## src/rtl/memwb_writeback_unit.sv

```systemverilog
// MEM/WB pipeline register with registered load formatting, lane selection and write-back gating.
// Define WB_UNALIGNED_EN to compile in LWL/LWR merging (requires BITS_SIZE = 32).
module memwb_writeback_unit #(
  parameter int BITS_SIZE      = 32,
  parameter int BITS_REGS      = 5,
  parameter int BYTE_BITS_SIZE = 8,
  parameter int BITS_COUNT     = 32
) (
  input  logic                  i_clk,
  input  logic                  i_reset,
  input  logic                  i_valid,
  input  logic                  i_stall,
  input  logic                  i_flush,
  input  logic                  i_reg_write,
  input  logic [BITS_REGS-1:0]  i_rd,
  input  logic                  i_mem_to_reg,
  input  logic                  i_lui,
  input  logic                  i_zero_extend,
  input  logic [2:0]            i_load_mode,
  input  logic [1:0]            i_addr_offset,
  input  logic [BITS_SIZE-1:0]  i_dato_mem,
  input  logic [BITS_SIZE-1:0]  i_alu,
  input  logic [BITS_SIZE-1:0]  i_extension,
  input  logic [BITS_SIZE-1:0]  i_rt_old,
  output logic                  o_valid,
  output logic                  o_reg_write,
  output logic [BITS_REGS-1:0]  o_rd,
  output logic [BITS_SIZE-1:0]  o_data_write,
  output logic                  o_fault,
  output logic [BITS_COUNT-1:0] o_retired
);

  localparam int HALF_W = 2 * BYTE_BITS_SIZE;

  localparam logic [2:0] MODE_WORD = 3'b000;
  localparam logic [2:0] MODE_BYTE = 3'b001;
  localparam logic [2:0] MODE_HALF = 3'b010;
  localparam logic [2:0] MODE_LWL  = 3'b011;
  localparam logic [2:0] MODE_LWR  = 3'b100;

  function automatic logic [BITS_SIZE-1:0] extend_byte(input logic [BYTE_BITS_SIZE-1:0] b,
                                                        input logic zext);
    return {{(BITS_SIZE-BYTE_BITS_SIZE){~zext & b[BYTE_BITS_SIZE-1]}}, b};
  endfunction

  function automatic logic [BITS_SIZE-1:0] extend_half(input logic [HALF_W-1:0] h,
                                                        input logic zext);
    return {{(BITS_SIZE-HALF_W){~zext & h[HALF_W-1]}}, h};
  endfunction

`ifdef WB_UNALIGNED_EN
  localparam int LANES = BITS_SIZE / BYTE_BITS_SIZE;

  function automatic logic [BITS_SIZE-1:0] merge_lwl(input logic [BITS_SIZE-1:0] mem,
                                                      input logic [BITS_SIZE-1:0] rt,
                                                      input logic [1:0] off);
    int sh;
    sh = (LANES - 1 - int'(off)) * BYTE_BITS_SIZE;
    return (mem << sh) | (rt & ~({BITS_SIZE{1'b1}} << sh));
  endfunction

  function automatic logic [BITS_SIZE-1:0] merge_lwr(input logic [BITS_SIZE-1:0] mem,
                                                      input logic [BITS_SIZE-1:0] rt,
                                                      input logic [1:0] off);
    int sh;
    sh = int'(off) * BYTE_BITS_SIZE;
    return (mem >> sh) | (rt & ~({BITS_SIZE{1'b1}} >> sh));
  endfunction
`else
  logic unused_rt_old;
  assign unused_rt_old = ^i_rt_old;
`endif

  logic                  load_fault;
  logic [1:0]            fmt_off;
  logic [BITS_SIZE-1:0]  fmt_load;
  logic                  fault;
  logic [BITS_SIZE-1:0]  wr_data;

  logic                  valid_p1;
  logic                  reg_write_p1;
  logic [BITS_REGS-1:0]  rd_p1;
  logic [BITS_SIZE-1:0]  data_p1;
  logic                  fault_p1;
  logic [BITS_COUNT-1:0] retired_p1;

  // p0: decode fault and format the load; a faulting load is formatted as if aligned
  always_comb begin
    load_fault = 1'b0;
    case (i_load_mode)
      MODE_WORD: load_fault = (i_addr_offset != 2'b00);
      MODE_BYTE: load_fault = 1'b0;
      MODE_HALF: load_fault = i_addr_offset[0];
`ifdef WB_UNALIGNED_EN
      MODE_LWL, MODE_LWR: load_fault = 1'b0;
`endif
      default:   load_fault = 1'b1;
    endcase

    fmt_off  = load_fault ? 2'b00 : i_addr_offset;
    fmt_load = i_dato_mem;
    case (i_load_mode)
      MODE_BYTE: fmt_load = extend_byte(i_dato_mem[int'(fmt_off)*BYTE_BITS_SIZE +: BYTE_BITS_SIZE],
                                        i_zero_extend);
      MODE_HALF: fmt_load = extend_half(i_dato_mem[int'(fmt_off[1])*HALF_W +: HALF_W],
                                        i_zero_extend);
`ifdef WB_UNALIGNED_EN
      MODE_LWL:  fmt_load = merge_lwl(i_dato_mem, i_rt_old, fmt_off);
      MODE_LWR:  fmt_load = merge_lwr(i_dato_mem, i_rt_old, fmt_off);
`endif
      default:   fmt_load = i_dato_mem;
    endcase

    fault = i_valid & i_mem_to_reg & ~i_lui & load_fault;

    if (!i_mem_to_reg)
      wr_data = i_alu;
    else if (i_lui)
      wr_data = i_extension;
    else
      wr_data = fmt_load;
  end

  // p1: MEM/WB register; reset > stall > flush > capture
  always_ff @(posedge i_clk) begin
    if (i_reset) begin
      valid_p1     <= 1'b0;
      reg_write_p1 <= 1'b0;
      rd_p1        <= '0;
      data_p1      <= '0;
      fault_p1     <= 1'b0;
      retired_p1   <= '0;
    end else if (!i_stall) begin
      if (i_flush) begin
        valid_p1     <= 1'b0;
        reg_write_p1 <= 1'b0;
        rd_p1        <= '0;
        data_p1      <= '0;
        fault_p1     <= 1'b0;
      end else begin
        valid_p1     <= i_valid;
        reg_write_p1 <= i_valid & i_reg_write & (i_rd != '0) & ~fault;
        rd_p1        <= i_rd;
        data_p1      <= wr_data;
        fault_p1     <= fault;
        if (i_valid && !fault)
          retired_p1 <= retired_p1 + BITS_COUNT'(1);
      end
    end
  end

  assign o_valid      = valid_p1;
  assign o_reg_write  = reg_write_p1;
  assign o_rd         = rd_p1;
  assign o_data_write = data_p1;
  assign o_fault      = fault_p1;
  assign o_retired    = retired_p1;

endmodule

```

## config.mk

```make
export PLATFORM = ihp-sg13g2
export DESIGN_NAME = memwb_writeback_unit
export DESIGN_NICKNAME = d
export VERILOG_FILES = /design/src/rtl/memwb_writeback_unit.sv
export SDC_FILE = /design/constraint.sdc
export NUM_CORES = 1
export LEC_CHECK = 0
export ABC_AREA = 0
export BUFFER_PORTS_ARGS = -buffer_cell sg13g2_buf_4
export CORE_ASPECT_RATIO = 0.5
export CORE_MARGIN = 17
export CORE_UTILIZATION = 35
export CTS_BUF_LIST = sg13g2_buf_8
export DETAILED_ROUTE_END_ITERATION = 16
export REMOVE_ABC_BUFFERS = 1
export SYNTH_ARGS = -nofsm -noshare
export SYNTH_HDL_FRONTEND = slang
export SYNTH_SLANG_ARGS = --single-unit
```

## constraint.sdc

```tcl
create_clock -name i_clk -period 1.7 [get_ports i_clk]
set_input_delay 0.17 -clock i_clk [delete_from_list [all_inputs] [get_ports i_clk]]
set_output_delay 0.17 -clock i_clk [all_outputs]
set_load 0.02 [all_outputs]
```

==> impl_metrics.yaml, run 1 <==
routing:
  ant_nets: 0
  wl_per_cell_um: 28.00
  drtIter0Drc: 268
  vias: 4575
  via_per_inst: 5.655
  drt_drc_violations_left: 0
  totalWireLength_um: 22650
  drt-pass1-iter-count: 4
synth:
  ys_ff_latch: 72
  yosysTopAreaCell: "dfrbpq_1"
  synth_most_common_cell: "dfrbpq_1"
  synthTopCellsByCount: "72 x dfrbpq_1, 54 x o21ai_1, 51 x nand2_1"
  synth_top_area_share_pct: 42.69
  syn-cell-area_um2: 8265
  synth_top_flop_cell: "dfrbpq_1"
  ys_warn_count: 1
  ys_types: 33
  postSynthCellCount: 523
  ys_seq_area_share_pct: 42.69
  avgSynthCellArea_um2: 15.80
  synth.area.top_cells: "dfrbpq_1 43%, mux2_1 8.3%, o21ai_1 5.9%"
pwr:
  switchingPower_w: 0.0007403
  leakagePower_nw: 771.1
  switching_share_pct: 18.17
  power_density_nw_per_um2: 342.7
  power_frac_comb_pct: 11.2
  clkPwrFrac_pct: 30.8
  seqPwrFrac_pct: 58.0
  peakVddDrop_mv: 5.386
  p_int_w: 0.003333
  total_power_w: 0.004074
critical_path:
  cp_cell_sequence: "nand4_1, nor3_2, nand4_1, buf_2, buf_2, nor3_1, mux2_1"
  max_stage_delay_ps: 240
  crit_slowest_cell: "dfrbpq_1"
  path_max_fanout: 7
  path_buf_inv: 2
  critPathRequiredTime_ps: 1810
  crit_arrival_ps: 1670
  crit_family: "simple AND/OR/NAND/NOR gates"
  critical_path_class: "reg -> reg"
  start_kind: "flip-flop"
  critPathCaptureType: "flip-flop"
timing:
  skew_ps: 5.625
  worstMarginPinSlew_ps: 421.3
  hold_ws_ps: 96.81
  fmax_ghz: 0.6412
  setup_viol: 0
  slew_viol_final: 0
  hold_viol_final: 0
  finalCriticalPeriod_ps: 1560
  drv_fanout: 1
  relSlewSlack_pct: 83.20
  period_share_pct: 91.75
  rsz0062_at_grt: "no"
clock_network:
  ctsResizeCount: 0
  cts_sinks: 72
  hold_buffers: 0
  cts_setup_buffers: 0
  clock_latency_ps: 230
  cts_max_level: 4
  root_buffer: "buf_8"
  cts_buffers: 17
  path_clk_slew_ps: 30
  cts_tree: "done"
  clk_path_buf_depth: 2
floorplan:
  ios: 219
  fp.dieH_um: 142.7
  dieArea_um2: 35850
  die_x_um: 251.3
  start_util_pct: 35.99
  taps: 0
  rows: 28
  core_um2: 22960
final_layout:
  n_antenna_cell: 0
  drive_gt1_share_pct: 28.18
  area_growth_syn_to_layout_pct: 43.82
  final_util_pct: 51.76
  nets: 950
  nFillCells: 1331
grt:
  grt_overflow: 0
  antenna_found_initial: 0
  grt_pass1_vias: 4694
  grt_util_all_layers_pct: 8.241
  grt_pass1_wl_um: 33360
  grt_max_degree: 17
status:
  status: "finished with violations"
  violations: "max-fanout violations"
place:
  dp_hpwl_um: 19070
  port-buffer-count: 186
  place.gp.congestion: 0.4528
run:
  maxCapViolations: 0
min_path:
  min_path_type: "in -> reg"
==> kinds of logic after synthesis <==
kind of cell    count (synthesis)  synth area share (%)
simple gates                  234                 28.68
compound gates                117                 14.03
flops                          72                 42.69
buf+inv                        60                 5.995
mux                            38                 8.344
xor+xnor                        1                0.1757
other cells                     1               0.08783
==> sequential cells by signal, indices dropped and copies added (netlist names) <==
signal / flops
o_reg_write: 1
o_data_write: 32
o_fault: 1
o_retired: 32
o_rd: 5
o_valid: 1
==> area by class of cell <==
type                            count  area (um^2)  share of cell area (%)
Sequential cell                    72         3527                   29.67
Clock buffer                       17        401.0                   3.374
Tie cell                           72        522.5                   4.396
Timing Repair Buffer              237         3086                   25.97
Clock inverter                      8        43.55                  0.3664
Inverter                           13        70.76                  0.5953
Multi-Input combinational cell    390         4235                   35.63
==> stage by stage <==
step	instances	area, um^2	setup WS, ps	setup TNS (ps)
final	809	11890	140.3	0
after global routing	809	11890	44.14	0
after CTS	809	11890	182.0	0
after detailed placement	784	11440	197.6	0
after global placement	784	11440	218.1	0
after floorplan	547	8355	-395.3	-7262
==> worst paths after layout <==
check	from	endpoint	slack (ps)	depth (start not counted)
worst max-delay path	o_retired[2]	o_retired[17]	140	7
worst min-delay path	i_reset	o_rd[3]	100	2
worst max register to register	o_retired[2]	o_retired[17]	140	7
worst min register to register	o_valid	o_valid	310	2
==> power groups by stage <==
stage	Combinational, W	Sequential, W	Clock, W
floorplan	0.000146	0.00241	0
global route	0.000495	0.00236	0.00136
finish	0.000455	0.00236	0.00126
CTS	0.000454	0.00236	0.00129
global placement	0.000446	0.00238	0
detailed placement	0.000453	0.00238	0
==> metal layers <==
metal	routed length [um]	track usage, %	vias up
Metal2	13150	22.40	2014
Metal3	8675	11.68	120
Metal1	-	-	2441
Metal4	824	0.2126	0
Metal5	0	0	-
==> worst register-to-register path, stage delays in order, from the launching register on <==
cell and delay, ps:
dfrbpq_1 240, nand4_1 240, nor3_2 180, nand4_1 160, buf_2 150, buf_2 140
nor3_1 140, mux2_1 190
==> cells in the final DEF, fill, tap and decap left out, drive strengths merged, types with 3 or more instances in the layout <==
cell,count
buf,254
dfrbpq,72
tiehi,72
o21ai,54
nand2,51
a22oi,43
nor2,41
mux2,38
nor2b,22
inv,21
and4,18
nand4,17
a21oi,16
nor4,15
nor3,15
nand3,14
or3,10
and3,9
and2,7
nand2b,6
or2,5
a21o,3
Note: power is estimated with default switching activity, not from simulation.
==> run 2: changes to the inputs <==
--- a/config.mk
+++ b/config.mk
@@ -8,10 +8,10 @@
 export ABC_AREA = 0
 export BUFFER_PORTS_ARGS = -buffer_cell sg13g2_buf_4
 export CORE_ASPECT_RATIO = 0.5
-export CORE_MARGIN = 17
 export CORE_UTILIZATION = 35
 export CTS_BUF_LIST = sg13g2_buf_8
 export DETAILED_ROUTE_END_ITERATION = 16
+export RECOVER_POWER = 100
 export REMOVE_ABC_BUFFERS = 1
 export SYNTH_ARGS = -nofsm -noshare
 export SYNTH_HDL_FRONTEND = slang
==> constraint.sdc (replaced) <==
create_clock -name i_clk -period 1.7 [get_ports i_clk]
set_input_delay 0.255 -clock i_clk [delete_from_list [all_inputs] [get_ports i_clk]]
set_output_delay 0.255 -clock i_clk [all_outputs]
set_load 0.02 [all_outputs]
==> impl_metrics.yaml, run 2 (synthesis results as in run 1) <==
final_layout:
  final_util_pct: 48.97
  n_antenna_cell: 0
  area_growth_syn_to_layout_pct: 36.07
  nFillCells: 1411
  fin_area_um2: 11250
  drive_gt1_share_pct: 16.83
  layout_common_cells: "130 x buf_1, 110 x buf_4, 72 x dfrbpq_1, 72 x tiehi, 54 x o21ai_1"
  layout_commonest_cell: "buf_1"
  nets: 955
grt:
  antenna_found_initial: 0
  grt_pass1_vias: 4693
  grt_pass1_wl_um: 32950
  grt_max_degree: 17
  grt_util_all_layers_pct: 8.014
  grt_overflow: 0
timing:
  hold_ws_ps: 222.5
  worstMarginPinSlew_ps: 379.8
  rsz0062_at_grt: "no"
  setup_viol: 0
  hold_viol_final: 0
  finalCriticalPeriod_ps: 1514
  period_share_pct: 89.07
  fmax_ghz: 0.6604
  skew_ps: 3.670
  drv_fanout: 1
  setup_tns_ps: 0
  slew_viol_final: 0
  relSlewSlack_pct: 84.85
floorplan:
  ios: 219
  die_x_um: 252.3
  fp.dieH_um: 143.7
  taps: 0
  start_util_pct: 35.99
  dieArea_um2: 36250
  core_um2: 22960
  rows: 28
run:
  maxCapViolations: 0
routing:
  wl_metal2_um: 12700
  drtIter0Drc: 325
  vias: 4615
  ant_nets: 0
  wl_per_cell_um: 27.39
  via_per_inst: 5.670
  totalWireLength_um: 22300
  routed-wl-metal3_um: 8384
  dr_wl_metal4_um: 1207
  drt-pass1-iter-count: 4
  drt_drc_violations_left: 0
pwr:
  power_density_nw_per_um2: 357.3
  leakagePower_nw: 785.9
  p_int_w: 0.003304
  total_power_w: 0.004018
  peakVddDrop_mv: 9.833
  switching_share_pct: 17.75
  clkPwrFrac_pct: 30.7
  seqPwrFrac_pct: 58.8
  power_frac_comb_pct: 10.5
  switchingPower_w: 0.0007134
place:
  dp_hpwl_um: 18890
  port-buffer-count: 186
  place.gp.congestion: 0.5514
  dpl-instance-area_um2: 11470
clock_network:
  ctsResizeCount: 0
  cts_sinks: 72
  clk_path_buf_depth: 2
  clock_latency_ps: 230
  cts_max_level: 4
  hold_buffers: 0
  root_buffer: "buf_8"
  path_clk_slew_ps: 30
  cts_setup_buffers: 0
  cts_buffers: 17
  cts_tree: "done"
critical_path:
  cp_cell_sequence: "nand4_1, nor3_2, nand4_1, buf_1, buf_1, nor4_1, mux2_1"
  max_stage_delay_ps: 230
  critical_path_class: "reg -> reg"
  crit_arrival_ps: 1620
  critPathCaptureType: "flip-flop"
  crit_slowest_cell: "dfrbpq_1"
  start_kind: "flip-flop"
  path_max_fanout: 6
  critPathRequiredTime_ps: 1810
status:
  status: "finished with violations"
  violations: "max-fanout violations"
min_path:
  min_path_type: "in -> reg"
## run 2: cell types whose count changed in the layout (fill, tap and decap cells not counted)
cell / previous run / this run
buf_4: 187 / 110
buf_1: 45 / 130
nor4_1: 2 / 12
nor2_1: 39 / 40
buf_2: 5 / 2
nor2_2: 2 / 1
nor4_2: 13 / 3
## run 2: final cells by class
| class | instances | area (um^2) | share of cell area, % |
|---|---|---|---|
| clock buffer | 17 | 401.0 | 3.566 |
| sequential | 72 | 3527 | 31.36 |
| clock inverter | 8 | 43.55 | 0.3872 |
| timing repair buffer | 242 | 2558 | 22.75 |
| multi-input combinational | 390 | 4122 | 36.66 |
| tie | 72 | 522.5 | 4.647 |
| inverter | 13 | 70.76 | 0.6292 |
## run 2: per-stage QoR
stage,setup slack [ps],cells
after floorplan,-395.3,547
after global placement,184.2,789
after detailed placement,184.9,789
after CTS,170.3,814
after global routing,18.84,814
final,185.9,814
## run 2: final timing paths
| kind | slack (ps) | cells past startpoint | end | start |
|---|---|---|---|---|
| worst min-delay path | 220 | 3 | o_rd[2] | i_rd[2] |
| worst max-delay path | 190 | 7 | o_retired[29] | o_retired[2] |
| worst min register to register | 310 | 2 | o_reg_write | o_reg_write |
| worst max register to register | 190 | 7 | o_retired[29] | o_retired[2] |
## run 2: power by group through the flow
stage / Clock [W] / Combinational, W / Sequential (W)
2_1_floorplan: 0 / 0.000146 / 0.00241
3_3_place_gp: 0 / 0.000448 / 0.00238
3_5_place_dp: 0 / 0.000453 / 0.00239
4_1_cts: 0.00127 / 0.000455 / 0.00236
5_1_grt: 0.00134 / 0.000465 / 0.00236
6_report: 0.00123 / 0.000423 / 0.00236
## run 2: routing by layer
metal,global-route usage [%],part of all wire (%)
Metal5,0,0.0090
Metal2,22.29,57
Metal3,11.27,38
Metal4,0.08886,5.4
## run 2: critical path: cells and delay by family (launching register included)
kind | cells | cell delay (ps)
AND/OR/NAND/NOR | 4 | 700
buffers and inverters | 2 | 260
flip-flops | 1 | 230
multiplexers | 1 | 200
==> run 3: changes to the inputs <==
==> constraint.sdc (replaced) <==
create_clock -name i_clk -period 1.8 [get_ports i_clk]
set_input_delay 0.27 -clock i_clk [delete_from_list [all_inputs] [get_ports i_clk]]
set_output_delay 0.27 -clock i_clk [all_outputs]
set_load 0.02 [all_outputs]
==> impl_metrics.yaml, run 3 (synthesis results as in run 1) <==
clock_network:
  path_clk_slew_ps: 30
  clk_path_buf_depth: 2
  cts_max_level: 4
  ctsResizeCount: 0
  cts_buffers: 17
  cts_setup_buffers: 0
  clock_latency_ps: 230
  cts_tree: "done"
  root_buffer: "buf_8"
  hold_buffers: 0
  cts_sinks: 72
pwr:
  seqPwrFrac_pct: 58.6
  power_density_nw_per_um2: 338.5
  power_frac_comb_pct: 10.5
  switchingPower_w: 0.0006829
  p_int_w: 0.003120
  clkPwrFrac_pct: 30.8
  switching_share_pct: 17.95
  peakVddDrop_mv: 5.893
  leakagePower_nw: 780.5
routing:
  routed-wl-metal3_um: 8593
  ant_nets: 0
  top_layer_used: "Metal4"
  via_per_inst: 5.672
  drt-pass1-iter-count: 5
  drtIter0Drc: 271
  dr_wl_metal4_um: 708
  totalWireLength_um: 22560
  vias: 4606
  wl_per_cell_um: 27.78
  wl_metal2_um: 13260
  drt_drc_violations_left: 0
critical_path:
  critical_path_class: "reg -> reg"
  critPathCaptureType: "flip-flop"
  start_kind: "flip-flop"
  r2r-start: "o_retired[2]"
  path_max_fanout: 8
  crit_arrival_ps: 1730
  critPathRequiredTime_ps: 1910
  cp-startpoint: "o_retired[2]"
place:
  dp_hpwl_um: 19010
  place.gp.congestion: 0.5533
  port-buffer-count: 186
  dpl-instance-area_um2: 11460
run:
  maxCapViolations: 0
final_layout:
  multi_input_area_um2: 4130
  layout_common_cells: "128 x buf_1, 110 x buf_4, 72 x dfrbpq_1, 72 x tiehi, 54 x o21ai_1"
  drive_gt1_share_pct: 16.87
  fin_area_um2: 11240
  nets: 953
  n_antenna_cell: 0
  area_growth_syn_to_layout_pct: 35.98
  layout_commonest_cell: "buf_1"
  nFillCells: 1431
  regArea_um2: 3527
floorplan:
  start_util_pct: 35.99
  ios: 219
  rows: 28
  die_x_um: 252.3
  core_um2: 22960
  fp.dieH_um: 143.7
  taps: 0
  dieArea_um2: 36250
timing:
  setup_viol: 0
  fmax_ghz: 0.6192
  hold_viol_final: 0
  worstMarginPinSlew_ps: 415.8
  slew_viol_final: 0
  relSlewSlack_pct: 83.42
  skew_ps: 5.890
  drv_fanout: 1
  period_share_pct: 89.72
  rsz0062_at_grt: "no"
  finalCriticalPeriod_ps: 1615
  setup_tns_ps: 0
min_path:
  min_path_type: "in -> reg"
  hold_start: "i_alu[8]"
grt:
  grt_overflow: 0
  grt_pass1_vias: 4671
  grt_util_all_layers_pct: 8.240
  grt_max_degree: 17
  antenna_found_initial: 0
  grt_pass1_wl_um: 33620
status:
  status: "finished with violations"
  violations: "max-fanout violations"
run 3: per-layer routing:
layer	vias to the layer above	global-route usage, %
Metal2	2062	23.05
Metal5	-	0
Metal4	0	0
Metal1	2448	-
Metal3	96	11.56
run 3: path summary, 6_finish.rpt:
path / endpoint / slack (ps) / cells after the start
max: o_retired[20] / 190 / 6
min: o_data_write[8] / 240 / 3
max reg2reg: o_retired[20] / 190 / 6
min reg2reg: o_valid / 300 / 2
run 3: layout make-up:
class	count	area share [%]
flip-flops and latches	72	31.39
clock inverters	8	0.3875
repair buffers	240	22.63
tie cells	72	4.650
clock buffers	17	3.568
multi-input cells	390	36.75
inverters	13	0.6296
run 3: worst max-delay path, stage by stage, from the launching register on:
cell      delay [ps]
dfrbpq_1         230
nand4_1          210
nor3_2           200
nand4_1          250
buf_1            230
nor4_1           180
mux2_1           200
run 3: through the flow:
stage / total power (W) / setup slack, ps / std cells / utilization, % / hold WS, ps
3_5_place_dp: 0.002682 / 191.0 / 787 / 49.91 / 296.5
2_1_floorplan: 0.002410 / -295.3 / 547 / - / 322.7
5_1_grt: 0.003952 / 18.81 / 812 / 48.94 / 216.6
3_3_place_gp: 0.002676 / 211.0 / 787 / 49.91 / 296.2
6_report: 0.003804 / 185.1 / 812 / 48.94 / 237.9
4_1_cts: 0.003868 / 192.1 / 812 / 51.84 / 220.4
run 3: power by group through the flow:
stage	sequential (W)	clock [W]	combinational, W
finish	0.00223	0.00117	0.000400
global route	0.00223	0.00128	0.000438
CTS	0.00223	0.00121	0.000430
detailed placement	0.00225	0	0.000429
global placement	0.00225	0	0.000424
floorplan	0.00227	0	0.000138
